[config.mk]
export PLATFORM = ihp-sg13g2
export DESIGN_NAME = gpio_bank_ctrl
export DESIGN_NICKNAME = d
export VERILOG_FILES = /design/src/rtl/gpio_bank_ctrl.sv
export SDC_FILE = /design/constraint.sdc
export NUM_CORES = 1
export LEC_CHECK = 0
export BUFFER_PORTS_ARGS = -buffer_cell sg13g2_buf_2
export CORE_MARGIN = 35
export CORE_UTILIZATION = 45
export DETAILED_ROUTE_END_ITERATION = 12
export SYNTH_ARGS = -nofsm -noshare
export SYNTH_HDL_FRONTEND = slang
export SYNTH_SLANG_ARGS = --single-unit
[constraint.sdc]
create_clock -name io_clock -period 1.56 [get_ports io_clock]
set_input_delay 0.156 -clock io_clock [delete_from_list [all_inputs] [get_ports io_clock]]
set_output_delay 0.156 -clock io_clock [all_outputs]
set_load 0.03 [all_outputs]
[src/rtl/gpio_bank_ctrl.sv]
// GPIO bank: register-mapped pad drive/enable, synchronised and debounced pad inputs,
// per-pin rise/fall edge capture into a write-1-to-clear pending register with level interrupt.
module gpio_bank_ctrl #(
    parameter int WIDTH      = 12,
    parameter int DEB_CYCLES = 4
) (
    input  logic             io_clock,
    input  logic             io_reset_n,
    input  logic [WIDTH-1:0] io_pins_read,
    output logic [WIDTH-1:0] io_pins_write,
    output logic [WIDTH-1:0] io_pins_writeEnable,
    input  logic             io_bus_sel,
    input  logic             io_bus_wr,
    input  logic [2:0]       io_bus_addr,
    input  logic [WIDTH-1:0] io_bus_wdata,
    output logic [WIDTH-1:0] io_bus_rdata,
    output logic             io_interrupt
);

    localparam logic [2:0] ADDR_DATA_IN  = 3'd0;
    localparam logic [2:0] ADDR_DATA_OUT = 3'd1;
    localparam logic [2:0] ADDR_OUT_EN   = 3'd2;
    localparam logic [2:0] ADDR_RISE_EN  = 3'd3;
    localparam logic [2:0] ADDR_FALL_EN  = 3'd4;
    localparam logic [2:0] ADDR_PENDING  = 3'd5;

    logic [WIDTH-1:0] sync1_q, sync1_d, sync2_q, sync2_d;
    logic [WIDTH-1:0] stable;
    logic [WIDTH-1:0] stable_prev_q, stable_prev_d;
    logic [WIDTH-1:0] data_out_q, data_out_d;
    logic [WIDTH-1:0] out_en_q, out_en_d;
    logic [WIDTH-1:0] rise_en_q, rise_en_d;
    logic [WIDTH-1:0] fall_en_q, fall_en_d;
    logic [WIDTH-1:0] pending_q, pending_d;
    logic [WIDTH-1:0] rdata_q, rdata_d;
    logic [WIDTH-1:0] w1c, rise_evt, fall_evt;
    logic             bus_wr_en, bus_rd_en;

    always_comb begin
        sync1_d       = io_pins_read;
        sync2_d       = sync1_q;
        stable_prev_d = stable;
    end

    generate
        if (DEB_CYCLES == 0) begin : g_bypass
            assign stable = sync2_q;
        end else begin : g_deb
            localparam logic [7:0] CNT_TC = 8'(DEB_CYCLES - 1);
            logic [7:0]       cnt_q [WIDTH];
            logic [7:0]       cnt_d [WIDTH];
            logic [WIDTH-1:0] stable_q, stable_d;

            // Counter only advances while the synchronised input disagrees with stable;
            // any agreeing cycle restarts the window, so short glitches never commit.
            always_comb begin
                stable_d = stable_q;
                for (int i = 0; i < WIDTH; i++) begin
                    cnt_d[i] = 8'd0;
                    if (sync2_q[i] != stable_q[i]) begin
                        if (cnt_q[i] == CNT_TC) begin
                            stable_d[i] = sync2_q[i];
                        end else begin
                            cnt_d[i] = cnt_q[i] + 8'd1;
                        end
                    end
                end
            end

            always_ff @(posedge io_clock or negedge io_reset_n) begin
                if (!io_reset_n) begin
                    stable_q <= '0;
                    for (int i = 0; i < WIDTH; i++) begin
                        cnt_q[i] <= 8'd0;
                    end
                end else begin
                    stable_q <= stable_d;
                    for (int i = 0; i < WIDTH; i++) begin
                        cnt_q[i] <= cnt_d[i];
                    end
                end
            end

            assign stable = stable_q;
        end
    endgenerate

    assign bus_wr_en = io_bus_sel & io_bus_wr;
    assign bus_rd_en = io_bus_sel & ~io_bus_wr;

    always_comb begin
        data_out_d = data_out_q;
        out_en_d   = out_en_q;
        rise_en_d  = rise_en_q;
        fall_en_d  = fall_en_q;
        rdata_d    = rdata_q;
        w1c        = '0;

        if (bus_wr_en) begin
            case (io_bus_addr)
                ADDR_DATA_OUT: data_out_d = io_bus_wdata;
                ADDR_OUT_EN:   out_en_d   = io_bus_wdata;
                ADDR_RISE_EN:  rise_en_d  = io_bus_wdata;
                ADDR_FALL_EN:  fall_en_d  = io_bus_wdata;
                ADDR_PENDING:  w1c        = io_bus_wdata;
                default:       ;
            endcase
        end

        // Edge events are applied after the clear so a coincident set wins.
        rise_evt  = stable & ~stable_prev_q & rise_en_q;
        fall_evt  = ~stable & stable_prev_q & fall_en_q;
        pending_d = (pending_q & ~w1c) | rise_evt | fall_evt;

        if (bus_rd_en) begin
            case (io_bus_addr)
                ADDR_DATA_IN:  rdata_d = stable;
                ADDR_DATA_OUT: rdata_d = data_out_q;
                ADDR_OUT_EN:   rdata_d = out_en_q;
                ADDR_RISE_EN:  rdata_d = rise_en_q;
                ADDR_FALL_EN:  rdata_d = fall_en_q;
                ADDR_PENDING:  rdata_d = pending_q;
                default:       rdata_d = '0;
            endcase
        end
    end

    always_ff @(posedge io_clock or negedge io_reset_n) begin
        if (!io_reset_n) begin
            sync1_q       <= '0;
            sync2_q       <= '0;
            stable_prev_q <= '0;
            data_out_q    <= '0;
            out_en_q      <= '0;
            rise_en_q     <= '0;
            fall_en_q     <= '0;
            pending_q     <= '0;
            rdata_q       <= '0;
        end else begin
            sync1_q       <= sync1_d;
            sync2_q       <= sync2_d;
            stable_prev_q <= stable_prev_d;
            data_out_q    <= data_out_d;
            out_en_q      <= out_en_d;
            rise_en_q     <= rise_en_d;
            fall_en_q     <= fall_en_d;
            pending_q     <= pending_d;
            rdata_q       <= rdata_d;
        end
    end

    assign io_pins_write       = data_out_q;
    assign io_pins_writeEnable = out_en_q;
    assign io_bus_rdata        = rdata_q;
    assign io_interrupt        = |pending_q;

endmodule

; After elaboration in Yosys (flattened, before gate mapping)
; Index checks and enable logic that the tools add are counted.
; W data, S select, Z words.
[classes]
bitwise_logic = 13
n_addsub = 12
n_reduce_logical = 18
mux = 27
n_eq_ne = 29
[op_table]
columns = cell, n
row1 = $mux W8, 24
row2 = $add A8 B1 Y8 const B, 12
row3 = $eq A8 B2 Y1 const B, 12
row4 = $pmux W12 S6, 1
row5 = $and A12 B12 Y12, 5
row6 = $not A12 Y12, 3
row7 = $reduce_and A2 Y1, 16
row8 = $mux W12, 2
row9 = $or A12 B12 Y12, 2
row10 = $ne A1 B1 Y1, 12
row11 = $reduce_or A12 Y1, 1
row12 = $eq A3 B2 Y1 const B, 2
row13 = $eq A3 B3 Y1 const B, 2
row14 = $eq A3 B1 Y1 const B, 1
row15 = $logic_not A3 Y1, 1
row16 = $and A1 B1 Y1, 2
row17 = $not A1 Y1, 1
[totals]
wordCells = 132
reg_bits = 216
in_bits = 31

; Longest topological paths before layout
; Gate-level depths: netlist of run 1.
[logic_depth]
ltp_word = 7
depth_mapped = 7

; Least setup slack after synthesis of run 1
; OpenSTA, ideal clock, no wires.
[synth_path]
path_kind = input port to flip-flop
startpoint = in io_bus_addr[1]
endpoint = reg data_out_q[10], in the netlist io_pins_write[10]
path_stages = 5
required_ns = 1.437
path_slack_ns = 0.526
setup_ns = 0.123
t_arrival_ns = 0.911
cell_sequence = buf_8 -> buf_2 -> nor4_2 -> buf_2 -> mux2_1
[synth_via]
elab_chain_len = 2
[synth_lines]
columns = item, line_no
row1 = "start, declared", 14  ; input logic [2:0] io_bus_addr,
row2 = $eq A3 B1 Y1, 100  ; case (io_bus_addr)
row3 = $reduce_and A2 Y1 (no source line), n/a
row4 = "end signal, assigned", 143  ; data_out_q <= data_out_d;
row5 = "end, declared", 30  ; logic [WIDTH-1:0] data_out_q, data_out_d;
; Every way passes these cells.
; A chain may end at the register's enable or synchronous reset.

; Worst setup path after layout of run 1
[layout_path]
startpoint = reg pending_q[7]
endpoint = out io_interrupt
[layout_via]
elab_chain_len = 1
[layout_lines]
columns = item, line_no
row1 = "start, declared", 34  ; logic [WIDTH-1:0] pending_q, pending_d;
row2 = "start signal, assigned", 147  ; pending_q <= pending_d;
row3 = $reduce_or A12 Y1, 155  ; assign io_interrupt = |pending_q;
row4 = "end, declared", 17  ; output logic io_interrupt
; Every way passes these cells.

==> metrics.txt, run 1 <==
worst hold path stage count 2; share of the yosys chip area belonging to registers 0.616; combined global-route utilization of all metal layers 0.0530; Congestion Overflow GR 0; uppermost signal routing layer after detailed routing Metal5; number of clock sinks 216; unrepaired setup endpoints after global routing false; count of different cell masters after synthesis 27; die area between 0.07 and 0.08 mm^2; skew final roughly 0.0055 ns; least setup slack across all paths after layout approximately 0.33 ns; time the worst path needs with I/O delays and setup around 1.2 ns; Well Taps 0; site row count 50; number of cells on the worst reg-to-reg path 4; worst slack at placement between 0.3 and 0.4 ns; NumNets Final 990; clock latency of the later-clocked register in the worst-skew pair roughly 0.3 ns; power density over the cells 799 mW/mm^2; Most used DFF post-synth dfrbpq_1; number of synthesis warnings 1; routed wire length on Metal3 12,900 um; number of optimization iterations in the first detailed-route pass 4; number of violations of the max-capacitance limit 0; vias in the first global route 6,411; most frequent cells in the layout dfrbpq_1 (216), nor2_1 (100), mux2_1 (86); Max H-tree Level 2; fraction of the core area covered by cells at the end of the flow 0.532; average instance area after synthesis roughly 21 um^2; class of the most critical hold timing path input pin to flop; count of state elements after synthesis 216; die extent in x between 200 and 300 um; setup repair bufs after CTS 0; maximum number of pins on one net before global-route repair 9; maximum count of clock buffers along a single path 3; Critical Path Source Type flop; number of inserted diodes 0; layout cell share with drive strength beyond 1 0.116; area overhead of the layout relative to synthesis 14.0%; Mapped Nets between 800 and 900; number of DRC markers in iteration 0 between 200 and 250; post-route insts no fill 958; largest fanout on the critical path 3; Clock transition at path regs 0.03 ns; Finish-stage setup viols 0; cell count after placement between 900 and 1,000; Std-Cell Core Area 0.0368 mm^2; sum of Metal4 wire segment lengths after detailed routing roughly 340 um; DR DRC count 0; type of the worst setup path flop to output port; cell area after synthesis about 0.017 mm^2; residual antenna-violating net count after detailed routing 0; fmax a little over 800 MHz; vias per std cell 6.39; IO Pins 68; Detailed Place HPWL roughly 21,000 um; Worst setup EP type output port; overall die height ~270 um; most frequent standard cell in the layout excluding fill and tap cells dfrbpq_1; vias about 6,100; worst relative slew slack 0.864; final-report hold violation count 0; WP data required 1.40 ns; leakage power of the design between 1 and 1.5 uW; Routed WL per cell roughly 30 um; Finished Cell Area 0.0196 mm^2; status finished clean; number of max-slew violations in the final report 0; worst voltage drop across the vdd grid 0.0185 V; initial antenna violation count 0; share of the cycle needed by the critical path after routing 0.790; clock buffer count from CTS 32; setup TNS 0 ns; max-fanout violation count 0; TritonCTS clock tree done; routed wire length between 20,000 and 30,000 um; cell chosen for the clock root buf_8; starting density of the core 0.466; GP Congestion approximately 0.5; first-pass GRT wire length ~44,000 um; synthesized netlist cell count just over 800; arrival time at the worst endpoint 1.08 ns; total routed wire length on the Metal2 layer approximately 15,000 um; placed cell area between 0.015 and 0.02 mm^2; Least-Margin Pin Slew between 0.3 and 0.4 ns; Buffers on Ports 67
## worst max-delay path, cell delays in order, from the launching register on
cell,delay (ns)
dfrbpq_1,0.20
nor4_1,0.23
nand3_1,0.20
buf_2,0.16
## Yosys cell counts, types with 5 or more instances
| master | count | area share |
|---|---|---|
| nand3_1 | 44 | 0.023 |
| nor2_1 | 100 | 0.042 |
| nor4_1 | 16 | 0.010 |
| and2_1 | 5 | 0.0026 |
| nor2b_1 | 18 | 0.0095 |
| o21ai_1 | 19 | 0.010 |
| a21oi_1 | 22 | 0.012 |
| xnor2_1 | 36 | 0.030 |
| nand3b_1 | 24 | 0.018 |
| and4_1 | 14 | 0.012 |
| mux2_1 | 86 | 0.091 |
| dfrbpq_1 | 216 | 0.62 |
| buf_1 | 19 | 0.0080 |
| xor2_1 | 48 | 0.041 |
| nand2b_1 | 16 | 0.0084 |
| a22oi_1 | 15 | 0.0095 |
| nand4_1 | 15 | 0.0095 |
| a221oi_1 | 6 | 0.0051 |
| buf_2 | 8 | 0.0042 |
| nand2_1 | 53 | 0.022 |
| inv_1 | 23 | 0.0073 |
## stage by stage
stage | total power (uW) | hold WS (ns)
after floorplan | 10600 | 0.184
after global placement | 11300 | 0.184
after detailed placement | 11400 | 0.184
after CTS | 15700 | 0.0653
after global routing | 16200 | 0.0591
final | 15600 | 0.0865
## path summary, 6_finish.rpt
check,startpoint,to,slack (ns)
worst max-delay path,pending_q[7],io_interrupt,0.33
min in group asynchronous,io_reset_n,io_pins_writeEnable[11],0.26
worst min-delay path,io_bus_wdata[10],rise_en_q[10],0.09
worst max register to register,g_deb.cnt_q[80],g_deb.cnt_q[87],0.64
worst min register to register,sync1_q[4],sync2_q[4],0.19
max in group asynchronous,io_reset_n,g_deb.cnt_q[16],0.85
## routing by layer
| layer | vias up | global-route usage |
|---|---|---|
| Metal1 | 3262 | - |
| Metal2 | 2799 | 0.129 |
| Metal3 | 57 | 0.0874 |
| Metal4 | 2 | 0 |
| Metal5 | - | 0 |
## final cells by class
class,count,area (um^2)
Clock buffer,33,1390
Fill cell,1931,17200
Inverter,24,132
Multi-Input combinational cell,541,6180
Sequential cell,216,10600
Timing Repair Buffer,144,1310
## registers in the layout, summed over array words and instances, names as in the netlist
signal and flops:
fall_en_q 12, sync2_q 12, rise_en_q 12, io_bus_rdata 12, g_deb.cnt_q 96, stable_prev_q 12
sync1_q 12, io_pins_writeEnable 12, io_pins_write 12, pending_q 12, g_deb.stable_q 12
## what timing repair did
item / in CTS / in global routing
gates resized for setup: 0 / 0
endpoints found under the setup margin: 0 / 0
endpoints found under the hold margin: 12 / 0
hold buffers: 12 / 0
## cell families after synthesis
logic type / after synthesis / synth area share
AND/OR/NAND/NOR: 309 / 0.162
flip-flops: 216 / 0.616
XOR/XNOR: 84 / 0.0710
AO/OA/AOI/OAI: 62 / 0.0362
multiplexers: 86 / 0.0908
buffers and inverters: 55 / 0.0244
## where the power goes
group | total (uW) | switching, uW | internal [uW]
Clock | 4340 | 1510 | 2830
Sequential | 9490 | 651 | 8840
Combinational | 1820 | 921 | 900
Total | 15600 | 3080 | 12600
No activity file was read; power rests on OpenSTA's default activity.
==> run 2, diff against run 1 <==
==> constraint.sdc (replaced) <==
create_clock -name io_clock -period 1.2 [get_ports io_clock]
set_input_delay 0.12 -clock io_clock [delete_from_list [all_inputs] [get_ports io_clock]]
set_output_delay 0.12 -clock io_clock [all_outputs]
set_load 0.03 [all_outputs]
==> metrics.txt, run 2 (synthesis results as in run 1) <==
status finished clean; IO Pins 68; Finished Cell Area between 0.015 and 0.02 mm^2; Routed WL per cell roughly 30 um; total routed wire length on the Metal2 layer about 16,000 um; starting density of the core 0.466; Clock transition at path regs roughly 0.03 ns; clock buffer count from CTS 32; unrepaired setup endpoints after global routing true; overall die height 265 um; leakage power of the design around 1.2 uW; fraction of the core area covered by cells at the end of the flow 0.537; vias in the first global route 6,527; worst voltage drop across the vdd grid between 0.009 and 0.01 V; initial antenna violation count 0; Detailed Place HPWL around 22,000 um; skew final about 0.0059 ns; critical-path cell list nor4_2, nand3_1, buf_2; Max H-tree Level 2; least setup slack across all paths after layout approximately 0.036 ns; Worst setup EP type output port; routed wire length on Metal3 12,500 um; delay of the slowest cell on the worst path ~0.21 ns; class of the most critical hold timing path input pin to flop; vias approximately 6,100; NumNets Final between 1,000 and 1,500; start of the worst register-to-register path g_deb.cnt_q[80]; routed wire length just under 30,000 um; number of clock sinks between 200 and 250; crit path from pending_q[1]; first-pass GRT wire length 44,400 um; maximum number of pins on one net before global-route repair 9; slowest stage cell, crit path nand3_1; most frequent standard cell in the layout excluding fill and tap cells dfrbpq_1; die area ~0.070 mm^2; GP Congestion approximately 0.5; most frequent cells in the layout dfrbpq_1 (213), nor2_1 (100), mux2_1 (86); TritonCTS clock tree done; capture point of the worst reg-to-reg path g_deb.cnt_q[87]; Std-Cell Core Area 0.0368 mm^2; number of inserted diodes 0; power density over the cells about 1000 mW/mm^2; WP data required ~1.1 ns; largest fanout on the critical path 3; destination of the critical timing path io_interrupt; Congestion Overflow GR 0; number of violations of the max-capacitance limit 0; number of DRC markers in iteration 0 ~290; Critical Path Source Type flop; site row count 50; placed cell area approximately 0.018 mm^2; Buffers on Ports 67; vias per std cell between 6 and 7; final-report hold violation count 0; worst relative slew slack 0.864; fmax roughly 860 MHz; die extent in x about 270 um; share of the cycle needed by the critical path after routing 0.970; number of flip-flops under the largest register name 96; combined global-route utilization of all metal layers 0.0531; worst-case hold slack about 0.047 ns; time the worst path needs with I/O delays and setup about 1.2 ns; maximum count of clock buffers along a single path 3; arrival time at the worst endpoint 1.04 ns; Least-Margin Pin Slew 0.342 ns; clock latency of the later-clocked register in the worst-skew pair ~0.30 ns; residual antenna-violating net count after detailed routing 0; type of the worst setup path flop to output port; sum of Metal4 wire segment lengths after detailed routing approximately 160 um; largest register by flop count g_deb.cnt_q; max-fanout violation count 0; DR DRC count 0; R2R Setup Slk around 0.26 ns; cell chosen for the clock root buf_8; number of max-slew violations in the final report 0; number of cells on the worst reg-to-reg path 4; layout cell share with drive strength beyond 1 0.137; number of optimization iterations in the first detailed-route pass 4; Well Taps 0; area overhead of the layout relative to synthesis 15.2%; worst slack at placement roughly 0.090 ns; Finish-stage setup viols 0
[run 2: cell types whose count changed in the layout (fill, tap and decap cells not counted), sizes merged]
cell  previous run  this run
buf            165       178
[run 2: critical path: cells and delay by family, from the launching register on]
kind,cells,cell delay [ns]
and+or+nand+nor,2,0.38
buffers and inverters,1,0.17
DFF,1,0.19
[run 2: area by class of cell]
| class | instances | area, um^2 |
|---|---|---|
| fillers | 1938 | 17000 |
| multi-input cells | 541 | 6210 |
| repair buffers | 157 | 1480 |
| inverters | 24 | 132 |
| flip-flops and latches | 216 | 10600 |
| clock buffers | 33 | 1390 |
[run 2: what timing repair did]
action                     in CTS  in global routing
hold endpoints to repair       12                  0
pin swaps                       2                  2
setup buffers                   0                  1
hold buffers                   12                  0
setup endpoints to repair       1                  1
gates resized for setup         2                  4
[run 2: worst min path at each step]
stage,startpoint,to,cells past startpoint
global route,io_bus_wdata[3],rise_en_q[3],2
detailed placement,sync1_q[6],sync2_q[6],0
global placement,sync1_q[10],sync2_q[10],0
floorplan,io_pins_read[0],sync1_q[0],0
CTS,io_bus_wdata[11],rise_en_q[11],2
finish,io_bus_wdata[3],io_pins_writeEnable[3],2
[run 2: where the power goes]
group	switching (uW)	internal (uW)	total [uW]
clock	1970	3680	5650
sequential	861	11500	12400
combinational	1200	1190	2390
[run 2: layer usage]
| layer | track usage | part of all wire |
|---|---|---|
| Metal4 | 0 | 0.0054 |
| Metal3 | 0.0846 | 0.43 |
| Metal5 | 0 | 0.00021 |
| Metal2 | 0.132 | 0.56 |
[run 2: through the flow]
stage / TNS (ns) / power (uW) / std cells
5_1_grt: -0.0267 / 21100 / 971
3_3_place_gp: 0 / 14800 / 925
2_1_floorplan: 0 / 13800 / 812
3_5_place_dp: 0 / 14800 / 925
6_report: 0 / 20400 / 971
4_1_cts: 0 / 20500 / 970
==> run 3, diff against run 2 <==
--- a/config.mk
+++ b/config.mk
@@ -5,10 +5,12 @@
 export SDC_FILE = /design/constraint.sdc
 export NUM_CORES = 1
 export LEC_CHECK = 0
+export ABC_CLOCK_PERIOD_IN_PS = 1200
 export BUFFER_PORTS_ARGS = -buffer_cell sg13g2_buf_2
 export CORE_MARGIN = 35
-export CORE_UTILIZATION = 45
+export CORE_UTILIZATION = 49
 export DETAILED_ROUTE_END_ITERATION = 12
+export PLACE_DENSITY = 0.7
 export SYNTH_ARGS = -nofsm -noshare
 export SYNTH_HDL_FRONTEND = slang
 export SYNTH_SLANG_ARGS = --single-unit
==> metrics.txt, run 3 (synthesis results as in run 1) <==
setup TNS 0 ns; Routed WL per cell ~29 um; vias per std cell approximately 6.3; Clock transition at path regs 0.03 ns; type of the worst setup path flop to output port; die extent in x around 260 um; Well Taps 0; clock latency of the later-clocked register in the worst-skew pair about 0.30 ns; worst voltage drop across the vdd grid a little over 0.01 V; capture point of the worst reg-to-reg path g_deb.cnt_q[71]; Finish-stage setup viols 0; maximum count of clock buffers along a single path 3; clock buffer count from CTS 32; largest register by flop count g_deb.cnt_q; number of violations of the max-capacitance limit 0; starting density of the core 0.506; WP data required ~1.1 ns; unrepaired setup endpoints after global routing false; R2R Setup Slk about 0.26 ns; largest fanout on the critical path 3; time the worst path needs with I/O delays and setup 1.16 ns; fraction of the core area covered by cells at the end of the flow 0.581; Detailed Place HPWL about 21,000 um; fmax ~860 MHz; number of inserted diodes 0; start of the worst register-to-register path g_deb.cnt_q[67]; number of clock sinks 216; status finished clean; placed cell area about 0.018 mm^2; first-pass GRT wire length 43,800 um; number of filler cells placed in the layout roughly 1,700; Worst setup EP type output port; initial antenna violation count 0; cell chosen for the clock root buf_8; GP Congestion about 0.50; Max H-tree Level 2; Std-Cell Core Area ~0.034 mm^2; routed wire length about 28,000 um; maximum number of pins on one net before global-route repair 9; destination of the critical timing path io_interrupt; Least-Margin Pin Slew 0.347 ns; area overhead of the layout relative to synthesis 14.9%; class of the most critical hold timing path input pin to flop; max-fanout violation count 0; vias in the first global route around 6,400; Critical Path Source Type flop; layout cell share with drive strength beyond 1 0.131; skew final around 0.0045 ns; Finished Cell Area between 0.015 and 0.02 mm^2; TritonCTS clock tree done; most frequent cells in the layout dfrbpq_1 (215), nor2_1 (100), mux2_1 (86); post-route insts no fill about 970; number of flip-flops under the largest register name 96; share of the cycle needed by the critical path after routing 0.966; arrival time at the worst endpoint 1.04 ns; NumNets Final approximately 1,000; crit path from pending_q[2]; setup repair bufs after CTS 0; overall die height roughly 260 um; final-report hold violation count 0; number of max-slew violations in the final report 0; residual antenna-violating net count after detailed routing 0; leakage power of the design 1.03 uW; die area between 0.06 and 0.07 mm^2; Buffers on Ports between 60 and 70; number of DRC markers in iteration 0 295; vias approximately 6,000; combined global-route utilization of all metal layers 0.0562; DR DRC count 0; number of cells on the worst reg-to-reg path 4; IO Pins 68; Congestion Overflow GR 0; most frequent standard cell in the layout excluding fill and tap cells dfrbpq_1; power density over the cells around 1000 mW/mm^2; site row count 48; worst relative slew slack 0.862; number of optimization iterations in the first detailed-route pass 4; cell count after placement approximately 920
## run 3: changes by cell type in the layout (fill, tap and decap cells not counted), sizes merged
cell | previous run | this run
buf | 178 | 173
## run 3: timing repair
item	CTS	global route
gates resized for setup	1	3
setup endpoints to repair	1	1
hold buffers	12	0
pin swaps	1	2
endpoints found under the hold margin	12	0
## run 3: worst min path at each step
stage / startpoint / end / slack (ns) / cells past startpoint
after global placement: sync1_q[4] / sync2_q[4] / 0.18 / 0
after CTS: io_bus_wdata[4] / io_pins_writeEnable[4] / 0.02 / 2
after detailed placement: sync1_q[4] / sync2_q[4] / 0.18 / 0
after floorplan: io_pins_read[0] / sync1_q[0] / 0.15 / 0
final: io_bus_wdata[4] / io_pins_writeEnable[4] / 0.05 / 2
after global routing: io_bus_wdata[9] / io_pins_write[9] / 0.03 / 2
## run 3: per-stage QoR
stage	hold slack, ns	setup slack, ns	power [uW]
after global routing	0.0258	0.00470	21000
after CTS	0.0246	0.00540	20500
after floorplan	0.152	0.202	13800
after detailed placement	0.184	0.102	14800
after global placement	0.184	0.157	14700
final	0.0494	0.0405	20400
## run 3: cell type report
class                   count  area, um^2  share of cell area
flip-flops and latches    216       10600               0.536
repair buffers            152        1430              0.0726
inverters                  24         132             0.00671
multi-input cells         541        6200               0.314
clock buffers              33        1390              0.0703
## run 3: power by group
part	total [uW]	switching, uW	internal, uW
sequential	12300	850	11500
combinational	2380	1200	1190
clock	5630	1950	3670
total	20400	4000	16300
## run 3: worst max-delay path, stage by stage (launching register included)
cell and delay, ns:
dfrbpq_1 0.20, nor4_2 0.17, nand3_1 0.21, buf_4 0.15
## run 3: per-layer routing
| metal | vias to the layer above | routed length [um] | GRT usage |
|---|---|---|---|
| Metal1 | 3272 | - | - |
| Metal2 | 2729 | 15600 | 0.138 |
| Metal3 | 43 | 12500 | 0.0913 |
| Metal4 | 0 | 272 | 0 |
| Metal5 | - | 0 | 0 |
